File: src/rtl/serial_adder.sv
// Bit-serial adder: one full-adder cell and a registered carry process one
// operand bit pair per clock, LSB first, producing an N-bit sum plus carry-out.

module full_adder (
    input  logic a,
    input  logic b,
    input  logic c,
    output logic sum,
    output logic carry
);
    assign sum   = a ^ b ^ c;
    assign carry = (a & b) | (a & c) | (b & c);
endmodule

module serial_adder #(
    parameter int WIDTH = 8
) (
    input  logic             clk,
    input  logic             rst,
    input  logic             start,
    input  logic [WIDTH-1:0] A,
    input  logic [WIDTH-1:0] B,
    input  logic             c_in,
    output logic             busy,
    output logic             done,
    output logic [WIDTH-1:0] S,
    output logic             c_out
);
    localparam int CW = $clog2(WIDTH) + 1;
    localparam logic [CW-1:0] LAST = CW'(WIDTH - 1);

    typedef enum logic [1:0] {S_IDLE, S_SHIFT, S_DONE} state_t;

    state_t           state;
    logic [WIDTH-1:0] a_sr;
    logic [WIDTH-1:0] b_sr;
    logic [WIDTH-1:0] r_sr;
    logic             carry;
    logic [CW-1:0]    cnt;
    logic             fa_sum;
    logic             fa_carry;
    logic [WIDTH-1:0] r_next;

    full_adder u_fa (
        .a    (a_sr[0]),
        .b    (b_sr[0]),
        .c    (carry),
        .sum  (fa_sum),
        .carry(fa_carry)
    );

    // Sum bits enter at the MSB so the LSB-first result lands in order after WIDTH shifts.
    assign r_next = {fa_sum, r_sr[WIDTH-1:1]};

    always_ff @(posedge clk or posedge rst) begin
        if (rst) begin
            state <= S_IDLE;
            a_sr  <= '0;
            b_sr  <= '0;
            r_sr  <= '0;
            carry <= 1'b0;
            cnt   <= '0;
            busy  <= 1'b0;
            done  <= 1'b0;
            S     <= '0;
            c_out <= 1'b0;
        end else begin
            case (state)
                S_IDLE: begin
                    done <= 1'b0;
                    if (start) begin
                        a_sr  <= A;
                        b_sr  <= B;
                        r_sr  <= '0;
                        carry <= c_in;
                        cnt   <= '0;
                        busy  <= 1'b1;
                        state <= S_SHIFT;
                    end
                end
                S_SHIFT: begin
                    a_sr  <= a_sr >> 1;
                    b_sr  <= b_sr >> 1;
                    r_sr  <= r_next;
                    carry <= fa_carry;
                    cnt   <= cnt + CW'(1);
                    if (cnt == LAST) begin
                        S     <= r_next;
                        c_out <= fa_carry;
                        busy  <= 1'b0;
                        done  <= 1'b1;
                        state <= S_DONE;
                    end
                end
                S_DONE: begin
                    done  <= 1'b0;
                    state <= S_IDLE;
                end
                default: begin
                    busy  <= 1'b0;
                    done  <= 1'b0;
                    state <= S_IDLE;
                end
            endcase
        end
    end
endmodule

File: config.mk
export PLATFORM = ihp-sg13g2
export DESIGN_NAME = serial_adder
export DESIGN_NICKNAME = d
export VERILOG_FILES = /design/src/rtl/serial_adder.sv
export SDC_FILE = /design/constraint.sdc
export NUM_CORES = 1
export LEC_CHECK = 0
export ABC_AREA = 1
export BUFFER_PORTS_ARGS = -buffer_cell sg13g2_buf_1
export CAP_MARGIN = 20
export CORE_ASPECT_RATIO = 1.5
export CORE_MARGIN = 35
export CORE_UTILIZATION = 52
export CTS_BUF_LIST = sg13g2_buf_2
export CTS_CLUSTER_DIAMETER = 200
export DETAILED_ROUTE_END_ITERATION = 12
export PLACE_DENSITY = 0.79
export SYNTH_ARGS = -nofsm -noshare
export SYNTH_HDL_FRONTEND = slang
export SYNTH_SLANG_ARGS = --single-unit
export TNS_END_PERCENT = 50
File: constraint.sdc
create_clock -name clk -period 1.1 [get_ports clk]
set_clock_uncertainty 0.1 [all_clocks]
set_input_delay 0.11 -clock clk [delete_from_list [all_inputs] [get_ports clk]]
set_output_delay 0.11 -clock clk [all_outputs]
set_load 0.1 [all_outputs]
==> metrics.md, run 1 <==
| Metric | Value |
|---|---|
| CTS sink count | `between 40 and 50` |
| Area grow syn2layout | `21.7%` |
| Crit-path leading delay family | `buffers and inverters` |
| Seq/Total Area, Yosys | `a little under 60%` |
| Clk slew on worst S/H paths | `about 0.07 ns` |
| Port Buffer Count | `30` |
| Layout fillers | `between 300 and 400` |
| Crit-path cells | `dlygate4sd3_1, buf_1, nand4_1, dlygate4sd3_1, nand3_1` |
| Place WS | `roughly 0.086 ns` |
| FF+latch count, synth | `41` |
| Final HPWL DP | `4770 um` |
| Max-fanout violation count | `0` |
| Largest net degree at the start of global routing | `9` |
| Worst reg2reg startpoint | `state[0]` |
| Syn nets | `~230` |
| Synth top area cells | `dfrbpq_1 (60%), nand2_1 (11%), nor2_1 (7.1%)` |
| Min-delay src | `A[2]` |
| Worst path max stage delay | `about 0.40 ns` |
| RSZ-0062 raised after global routing | `false` |
| Vias in the first global route | `1568` |
| Grt Metal4 use | `0%` |
| Rows | `25` |
| Final antenna diode count | `0` |
| Per-cell routed wire length | `22.7 um` |
| Share of cells above drive strength 1 | `around 16%` |
| Longest Clk Path Bufs | `2` |
| VDD IR-drop max | `0.0195 V` |
| Critical path startpoint category | `primary input` |
| Initial antenna violation count | `0` |
| Leakage | `between 150 and 200 nW` |
| Hold Fails Final Rpt | `0` |
| Hold Crit Class | `in2reg` |
| CP max FO | `1` |
| Arr. time, crit path | `around 1.1 ns` |
| Antenna viol nets, final | `0` |
| Fmax | `slightly above 900 MHz` |
| Worst slew pin tran | `between 0.2 and 0.25 ns` |
| Crit path top cell by count | `dlygate4sd3_1` |
| Register-to-register setup slack | `roughly 0.050 ns` |
| CTS Buf Count | `9` |
| Unique masters post-synth | `21` |
| Fin crit period | `approximately 1.1 ns` |
| Register area | `approximately 2000 um^2` |
| Crit path max-delay cell type | `dlygate4sd3_1` |
| Clk Latency, worst-skew pair | `roughly 0.24 ns` |
| Ys Warns | `1` |
| Layout Nets | `between 200 and 300` |
| Synth area leader | `dfrbpq_1` |
| Metal3 WL | `~2600 um` |
| Metal2 Track Usage GR | `between 10% and 20%` |
| CTS tree | `built` |
| WP depth | `5` |
| Power Density | `between 1000 and 1500 nW/um^2` |
| First-pass GRT wire length | `approximately 10000 um` |
| Total GRT Usage | `under 10%` |
| Drt via density | `roughly 5.5` |
| FF-to-FF End | `carry` |
| WHS Path Cells | `3` |
| GRT overflow | `0` |
| Busiest grt layer | `Metal2` |
| Root buffer cell | `buf_2` |
| Critical Path Sink Type | `flip-flop` |
| Post-route setup TNS | `0 ns` |
| Final setup fails | `0` |
| Residual DRC | `0` |
| Syn Area/Cell | `approximately 16 um^2` |
| Metal3 usage | `~5.6%` |
| Initial DRT Pass Iterations | `4` |
| Die Ht | `between 150 and 200 um` |
| Buffers & Inverters on Critical Path | `3` |
| DR vias | `1550` |
| Die area | `approximately 23000 um^2` |
| Cells after Synth | `slightly above 200` |
| Max-Cap Viols | `0` |
| Area of the multi-input gates | `around 1200 um^2` |
| Core area | `approximately 6200 um^2` |
| Metal4 WL | `roughly 160 um` |
| I/O Pins | `31` |
| H-Tree Level Count | `3` |
| Period utilization | `between 90% and 100%` |
| Outcome | `complete, no violations` |
| CP Data Required Time | `around 1.1 ns` |
| # Taps | `0` |
| Slew Limit Headroom | `between 90% and 100%` |
| Crit Path Class | `in2reg` |
| Depth of the worst register-to-register path | `4` |
| Post-route setup slack | `~0.019 ns` |
| Die width | `136 um` |
| Final Max Slew Viols | `0` |
| Area share of the largest cell type after synthesis | `59.5%` |
| Initial core utilization | `54.7%` |
| Syn Std Cell Area | `~3400 um^2` |
| DRT iter0 DRCs | `65` |
| WHS Endpoint | `a_sr[2]` |
| Post-Route WL | `around 6400 um` |
| Placer's final routability congestion estimate | `slightly below 0.5` |
| Metal2 WL | `roughly 3700 um` |
[synth_stat cells, drive strengths merged]
| cell | number |
|---|---|
| nand2 | 58 |
| a22oi | 1 |
| dfrbpq | 41 |
| nand2b | 1 |
| nand3 | 3 |
| a21oi | 6 |
| nor3 | 28 |
| nor2 | 34 |
| buf | 7 |
| xnor2 | 1 |
| nand4 | 1 |
| o21ai | 8 |
| inv | 16 |
[power by group]
part	internal, W	switching [W]
registers	0.00293	0.000256
logic	0.000606	0.00132
clock network	0.000181	0.000331
total	0.00372	0.00191
[layout by cell type (no fill, tap or decap), drive strengths merged]
| cell type | synthesis | final |
|---|---|---|
| a21oi | 6 | 6 |
| a22oi | 1 | 1 |
| buf | 7 | 61 |
| dfrbpq | 41 | 41 |
| dlygate4sd3 | 0 | 17 |
| inv | 16 | 23 |
| nand2 | 58 | 58 |
| nand2b | 1 | 1 |
| nand3 | 3 | 3 |
| nand4 | 1 | 1 |
| nor2 | 34 | 34 |
| nor3 | 28 | 28 |
| o21ai | 8 | 8 |
| xnor2 | 1 | 1 |
[repair_timing]
action / 4_1_cts / 5_1_grt
hold buffers: 17 / 0
setup buffers: 0 / 1
endpoints found under the hold margin: 16 / 0
setup endpoints to repair: 0 / 12
resized for setup: 0 / 6
[logic make-up (layout without fill, tap and decap cells)]
kind of cell	after synthesis	in the layout	share of synthesized area, %
xor gates and xnor gates	1	1	0.430
AOI/OAI and AO/OA	15	15	4.09
DFF	41	41	59.5
and+or+nand+nor	125	125	30.3
buffers and inverters	23	101	5.59
[layout make-up]
class / count / share of cell area (%)
sequential: 41 / 49.0
multi-input combinational: 141 / 28.7
timing repair buffer: 69 / 17.0
inverter: 16 / 2.34
clock buffer: 9 / 1.99
clock inverter: 7 / 0.928
[through the flow]
stage,hold WS [ns],utilization (%),total power (W),instances,area (um^2)
after global routing,0.00283,66.5,0.00593,283,4100
after detailed placement,0.178,59.8,0.00508,249,3690
after global placement,0.176,59.8,0.00502,249,3690
after CTS,0.00293,66.2,0.00562,282,4080
after floorplan,0.120,-,0.00464,205,3370
final,0.0198,66.5,0.00563,283,4100
[how the worst max path moves through the flow]
stage	startpoint	end	slack, ns
after floorplan	cnt[0]	S[0]	0.26
after global placement	state[0]	b_sr[5]	0.12
after detailed placement	cnt[0]	S[5]	0.09
after CTS	state[0]	carry	0.05
after global routing	state[1]	a_sr[7]	0.001
final	c_in	carry	0.02
[sequential cells by signal, summed over array words and instances (netlist names)]
signal and count:
b_sr 8, a_sr 8, state 2, carry 1, S 8, r_sr 7
busy 1, c_out 1, cnt 4, done 1
[routing by layer]
metal	vias up	part of all wire, %
Metal2	696	57
Metal5	-	0
Metal4	0	2.4
Metal3	22	41
Metal1	832	-
[tightest hold or removal path: stages]
cell and delay, ns:
buf_1 0.05, nor3_1 0.11, nor3_1 0.06
(Power assumes the default switching activity.)
==> inputs of run 2 (changes only) <==
==> constraint.sdc (replaced) <==
create_clock -name clk -period 1.1 [get_ports clk]
set_clock_uncertainty 0.1 [all_clocks]
set_input_delay 0.165 -clock clk [delete_from_list [all_inputs] [get_ports clk]]
set_output_delay 0.165 -clock clk [all_outputs]
set_load 0.1 [all_outputs]
==> metrics.md, run 2 (same netlist as run 1, synthesis figures left out) <==
| Metric | Value |
|---|---|
| # Taps | `0` |
| Die area | `roughly 23000 um^2` |
| GRT overflow | `0` |
| Worst path max stage delay | `between 0.2 and 0.25 ns` |
| CTS tree | `built` |
| Fin crit period | `approximately 1 ns` |
| Crit path max-delay cell type | `dfrbpq_1` |
| Worst slew pin tran | `approximately 0.22 ns` |
| Hold Fails Final Rpt | `0` |
| Rows | `25` |
| Final Max Slew Viols | `0` |
| Register-to-register setup slack | `between 0.08 and 0.09 ns` |
| CP max FO | `7` |
| Sw power | `0.00185 W` |
| Fmax | `982 MHz` |
| DR vias | `between 1000 and 1500` |
| Commonest non-fill, non-tap cell in the layout | `nand2_1` |
| Root buffer cell | `buf_2` |
| Post-route setup TNS | `0 ns` |
| Register area | `2010 um^2` |
| Leakage | `roughly 160 nW` |
| Critical Path Sink Type | `flip-flop` |
| Area grow syn2layout | `16.6%` |
| Initial DRT Pass Iterations | `4` |
| Longest Clk Path Bufs | `2` |
| Power Density | `between 1000 and 1500 nW/um^2` |
| Port Buffer Count | `30` |
| Initial antenna violation count | `0` |
| Max-Cap Viols | `0` |
| Final antenna diode count | `0` |
| Final setup fails | `0` |
| P_int | `between 0.003 and 0.004 W` |
| Per-cell routed wire length | `between 20 and 25 um` |
| Sw Ratio | `33.2%` |
| Outcome | `complete, no violations` |
| VDD IR-drop max | `0.00880 V` |
| Critical path startpoint category | `flip-flop` |
| Arr. time, crit path | `roughly 1.1 ns` |
| Drt via density | `between 5 and 6` |
| Most frequent cells in the layout | `nand2_1 (52), dfrbpq_1 (40), nor2_1 (33), buf_1 (33), buf_2 (26)` |
| CP Data Required Time | `1.14 ns` |
| Slew Limit Headroom | `between 90% and 100%` |
| First-pass GRT wire length | `between 9000 and 10000 um` |
| Total GRT Usage | `~3.7%` |
| Clk pwr share | `under 10%` |
| Vias in the first global route | `between 1000 and 1500` |
| Final HPWL DP | `approximately 4700 um` |
| Seq pwr share | `~57%` |
| Area of the multi-input gates | `1180 um^2` |
| Layout Nets | `286` |
| Crit Path Class | `reg2reg` |
| Residual DRC | `0` |
| Post-Route WL | `5870 um` |
| DRT iter0 DRCs | `88` |
| Hold slack | `around 0.028 ns` |
| I/O Pins | `31` |
| Layout fillers | `between 300 and 400` |
| Antenna viol nets, final | `0` |
| Hold Crit Class | `in2reg` |
| Clk Latency, worst-skew pair | `0.26 ns` |
| Placer's final routability congestion estimate | `between 0.4 and 0.5` |
| Initial core utilization | `a little over half` |
| Period utilization | `92.5%` |
| Clk slew on worst S/H paths | `around 0.07 ns` |
| Die width | `between 100 and 150 um` |
| Core area | `approximately 6000 um^2` |
| H-Tree Level Count | `3` |
| Regs by FF count | `S: 8 flops, a_sr: 8 flops, b_sr: 8 flops` |
| Crit-path cells | `nand2_2, inv_1, nand2_2, buf_2, nand2_1, nand2_1` |
| Die Ht | `roughly 170 um` |
| Share of cells above drive strength 1 | `16.2%` |
| Max-fanout violation count | `0` |
| CTS sink count | `between 40 and 50` |
| Combinational share of power | `about a third` |
| CTS Buf Count | `9` |
| Largest net degree at the start of global routing | `9` |
| RSZ-0062 raised after global routing | `false` |
## run 2: metrics by stage
step / power, W / cells / worst slack, ns / utilization (%) / cell area (um^2)
after floorplan: 0.00464 / 205 / 0.256 / - / 3370
after global placement: 0.00505 / 249 / 0.0956 / 60.4 / 3730
after detailed placement: 0.00511 / 249 / 0.0653 / 60.4 / 3730
after CTS: 0.00560 / 267 / 0.0398 / 62.9 / 3880
after global routing: 0.00588 / 271 / 0.0133 / 63.7 / 3930
final: 0.00557 / 271 / 0.0822 / 63.7 / 3930
## run 2: power by group through the flow
stage | sequential (W) | clock (W) | combinational, W
after floorplan | 0.00371 | 0 | 0.000925
after global placement | 0.00320 | 0 | 0.00185
after detailed placement | 0.00322 | 0 | 0.00189
after CTS | 0.00318 | 0.000519 | 0.00190
after global routing | 0.00322 | 0.000583 | 0.00207
final | 0.00318 | 0.000503 | 0.00189
## run 2: final timing paths
kind,endpoint,from,cells past startpoint
worst max-delay path,S[5],state[0],6
worst min-delay path,b_sr[3],B[3],3
worst max register to register,S[5],state[0],6
worst min register to register,S[1],r_sr[2],2
max in group asynchronous,S[2],rst,3
min in group asynchronous,a_sr[1],rst,2
## run 2: final cells by class
class,instances,share of cell area [%]
sequential,41,51.1
multi-input combinational,141,29.9
inverter,16,2.45
clock buffer,9,2.08
timing repair buffer,57,13.5
clock inverter,7,0.969
## run 2: worst max-delay path, delay by kind of cell, from the launching register on
kind / cells / cell delay [ns]
flip-flops: 1 / 0.24
AND/OR/NAND/NOR: 4 / 0.32
buffers and inverters: 2 / 0.24
## run 2: per-layer routing
| metal | share of wire [%] | routed length [um] | track usage [%] |
|---|---|---|---|
| Metal4 | 1.1 | 63 | 0 |
| Metal5 | 0 | 0 | 0 |
| Metal2 | 56 | 3300 | 9.51 |
| Metal3 | 43 | 2510 | 5.50 |
## run 2: what timing repair did
item,in CTS,in global routing
resized for setup,0,2
endpoints found under the setup margin,0,8
hold buffers,2,2
setup buffers,0,2
endpoints found under the hold margin,2,2
==> inputs of run 3 (changes only) <==
REMOVE_ABC_BUFFERS = 1   (was not set)
==> metrics.md, run 3 (same netlist as run 1, synthesis figures left out) <==
| Metric | Value |
|---|---|
| Outcome | `complete, no violations` |
| Port Buffer Count | `30` |
| RSZ-0062 raised after global routing | `false` |
| GRT overflow | `0` |
| CTS Buf Count | `9` |
| Worst path max stage delay | `approximately 0.2 ns` |
| Final core occ | `a little under two thirds` |
| Final Max Slew Viols | `0` |
| Depth of the worst register-to-register path | `6` |
| CP Data Required Time | `between 1 and 1.5 ns` |
| WP depth | `6` |
| Total power | `approximately 0.0056 W` |
| Metal2 WL | `roughly 3500 um` |
| Antenna viol nets, final | `0` |
| Clk slew on worst S/H paths | `0.07 ns` |
| WHS Path Cells | `3` |
| Crit path top cell by count | `nand2_2` |
| Clk pwr share | `under 10%` |
| Leakage | `roughly 160 nW` |
| Regs by FF count | `S: 8 flops, a_sr: 8 flops, b_sr: 8 flops` |
| Hold Crit Class | `in2reg` |
| Fin crit period | `~1.0 ns` |
| Most frequent cells in the layout | `nand2_1 (52), dfrbpq_1 (40), nor2_1 (33)` |
| Critical Path Sink Type | `flip-flop` |
| Post-route setup slack | `0.0855 ns` |
| Arr. time, crit path | `between 1 and 1.5 ns` |
| Commonest non-fill, non-tap cell in the layout | `nand2_1` |
| Per-cell routed wire length | `22.6 um` |
| DR vias | `1477` |
| Final antenna diode count | `0` |
| CTS sink count | `41` |
| Crit path max-delay cell type | `dfrbpq_1` |
| Post-Route WL | `just over 6000 um` |
| Hold Fails Final Rpt | `0` |
| Sw power | `around 0.0019 W` |
| Root buffer cell | `buf_2` |
| H-Tree Level Count | `3` |
| Longest Clk Path Bufs | `2` |
| Area grow syn2layout | `16.1%` |
| Clk Latency, worst-skew pair | `0.25 ns` |
| VDD IR-drop max | `between 0.01 and 0.015 V` |
| Layout Nets | `about 290` |
| Crit Path Class | `reg2reg` |
| Place WS | `between 0.03 and 0.04 ns` |
| Max-Cap Viols | `0` |
| CP startpoint | `state[1]` |
| Fmax | `approximately 1000 MHz` |
| Placer's final routability congestion estimate | `0.486` |
| CP max FO | `8` |
| # Taps | `0` |
| Worst reg2reg startpoint | `state[1]` |
| Rows | `25` |
| Buffers & Inverters on Critical Path | `2` |
| Sw Ratio | `roughly 34%` |
| Residual DRC | `0` |
| I/O Pins | `31` |
| Die area | `between 20000 and 25000 um^2` |
| Share of cells above drive strength 1 | `approximately 17%` |
| Period utilization | `approximately 92%` |
| Initial DRT Pass Iterations | `4` |
| Seq pwr share | `between 50% and 60%` |
| Critical path startpoint category | `flip-flop` |
| Final HPWL DP | `4870 um` |
| Largest net degree at the start of global routing | `9` |
| Metal4 WL | `roughly 150 um` |
| Slew Limit Headroom | `91.1%` |
| CTS tree | `built` |
| Crit-path cells | `inv_4, nand2_2, nand2_2, buf_1, nor2_1, nor3_2` |
| Post-route setup TNS | `0 ns` |
| Drt via density | `~5.4` |
| Die width | `between 100 and 150 um` |
| Initial antenna violation count | `0` |
| Vias in the first global route | `1502` |
| Initial core utilization | `between 50 and 60%` |
| Final setup fails | `0` |
| Core area | `a little over 6000 um^2` |
| Die Ht | `169 um` |
| P_int | `about 0.0037 W` |
| Total GRT Usage | `~3.9%` |
| Metal3 WL | `around 2500 um` |
| DRT iter0 DRCs | `90` |
| Max-fanout violation count | `0` |
| Min-delay src | `c_in` |
| Power Density | `between 1000 and 1500 nW/um^2` |
| First-pass GRT wire length | `~9600 um` |
| Combinational share of power | `33.8%` |
| Worst slew pin tran | `0.223 ns` |
| Crit-path leading delay family | `simple AND/OR/NAND/NOR gates` |
## run 3: cell types whose count changed in the layout (fill, tap and decap cells not counted)
cell / delta
buf_2: +3
buf_4: +2
dlygate4sd3_1: -1
inv_1: +1
inv_2: -1
buf_8: -2
buf_1: -1
## run 3: timing repair
action,4_1_cts,5_1_grt
setup buffers,0,3
pin swaps,0,1
hold buffers,2,1
gates resized for setup,1,4
endpoints found under the setup margin,2,12
endpoints found under the hold margin,2,1
## run 3: metal layers
layer	share of wire [%]	track usage (%)
Metal4	2.5	0
Metal3	40	5.32
Metal2	57	10.8
Metal5	0	0
## run 3: cell type report
type	instances	area [um^2]
Inverter	16	94.3
Sequential cell	41	2010
Fill cell	334	2250
Multi-Input combinational cell	141	1180
Clock buffer	9	81.6
Timing Repair Buffer	58	515
Clock inverter	7	38.1
## run 3: path summary, 6_finish.rpt
check | endpoint | slack, ns
worst min register to register | S[1] | 0.19
worst min-delay path | carry | 0.02
worst max-delay path | b_sr[1] | 0.09
min in group asynchronous | b_sr[5] | 0.11
worst max register to register | b_sr[1] | 0.09
max in group asynchronous | a_sr[2] | 0.48
## run 3: power groups by stage
stage	sequential [W]	clock, W	combinational, W
floorplan	0.00372	0	0.000829
detailed placement	0.00322	0	0.00186
CTS	0.00318	0.000527	0.00188
global route	0.00322	0.000589	0.00207
global placement	0.00320	0	0.00181
finish	0.00318	0.000511	0.00189
## run 3: metrics by stage
| step | hold slack [ns] | area, um^2 | std cells |
|---|---|---|---|
| after floorplan | 0.166 | 3280 | 198 |
| after global placement | 0.172 | 3720 | 250 |
| after detailed placement | 0.183 | 3720 | 250 |
| after CTS | 0.0132 | 3870 | 268 |
| after global routing | 0.00271 | 3920 | 272 |
| final | 0.0245 | 3920 | 272 |
## run 3: worst register-to-register path, stage delays in order (launching register included)
cell	delay, ns
dfrbpq_1	0.20
inv_4	0.03
nand2_2	0.09
nand2_2	0.11
buf_1	0.16
nor2_1	0.07
nor3_2	0.10
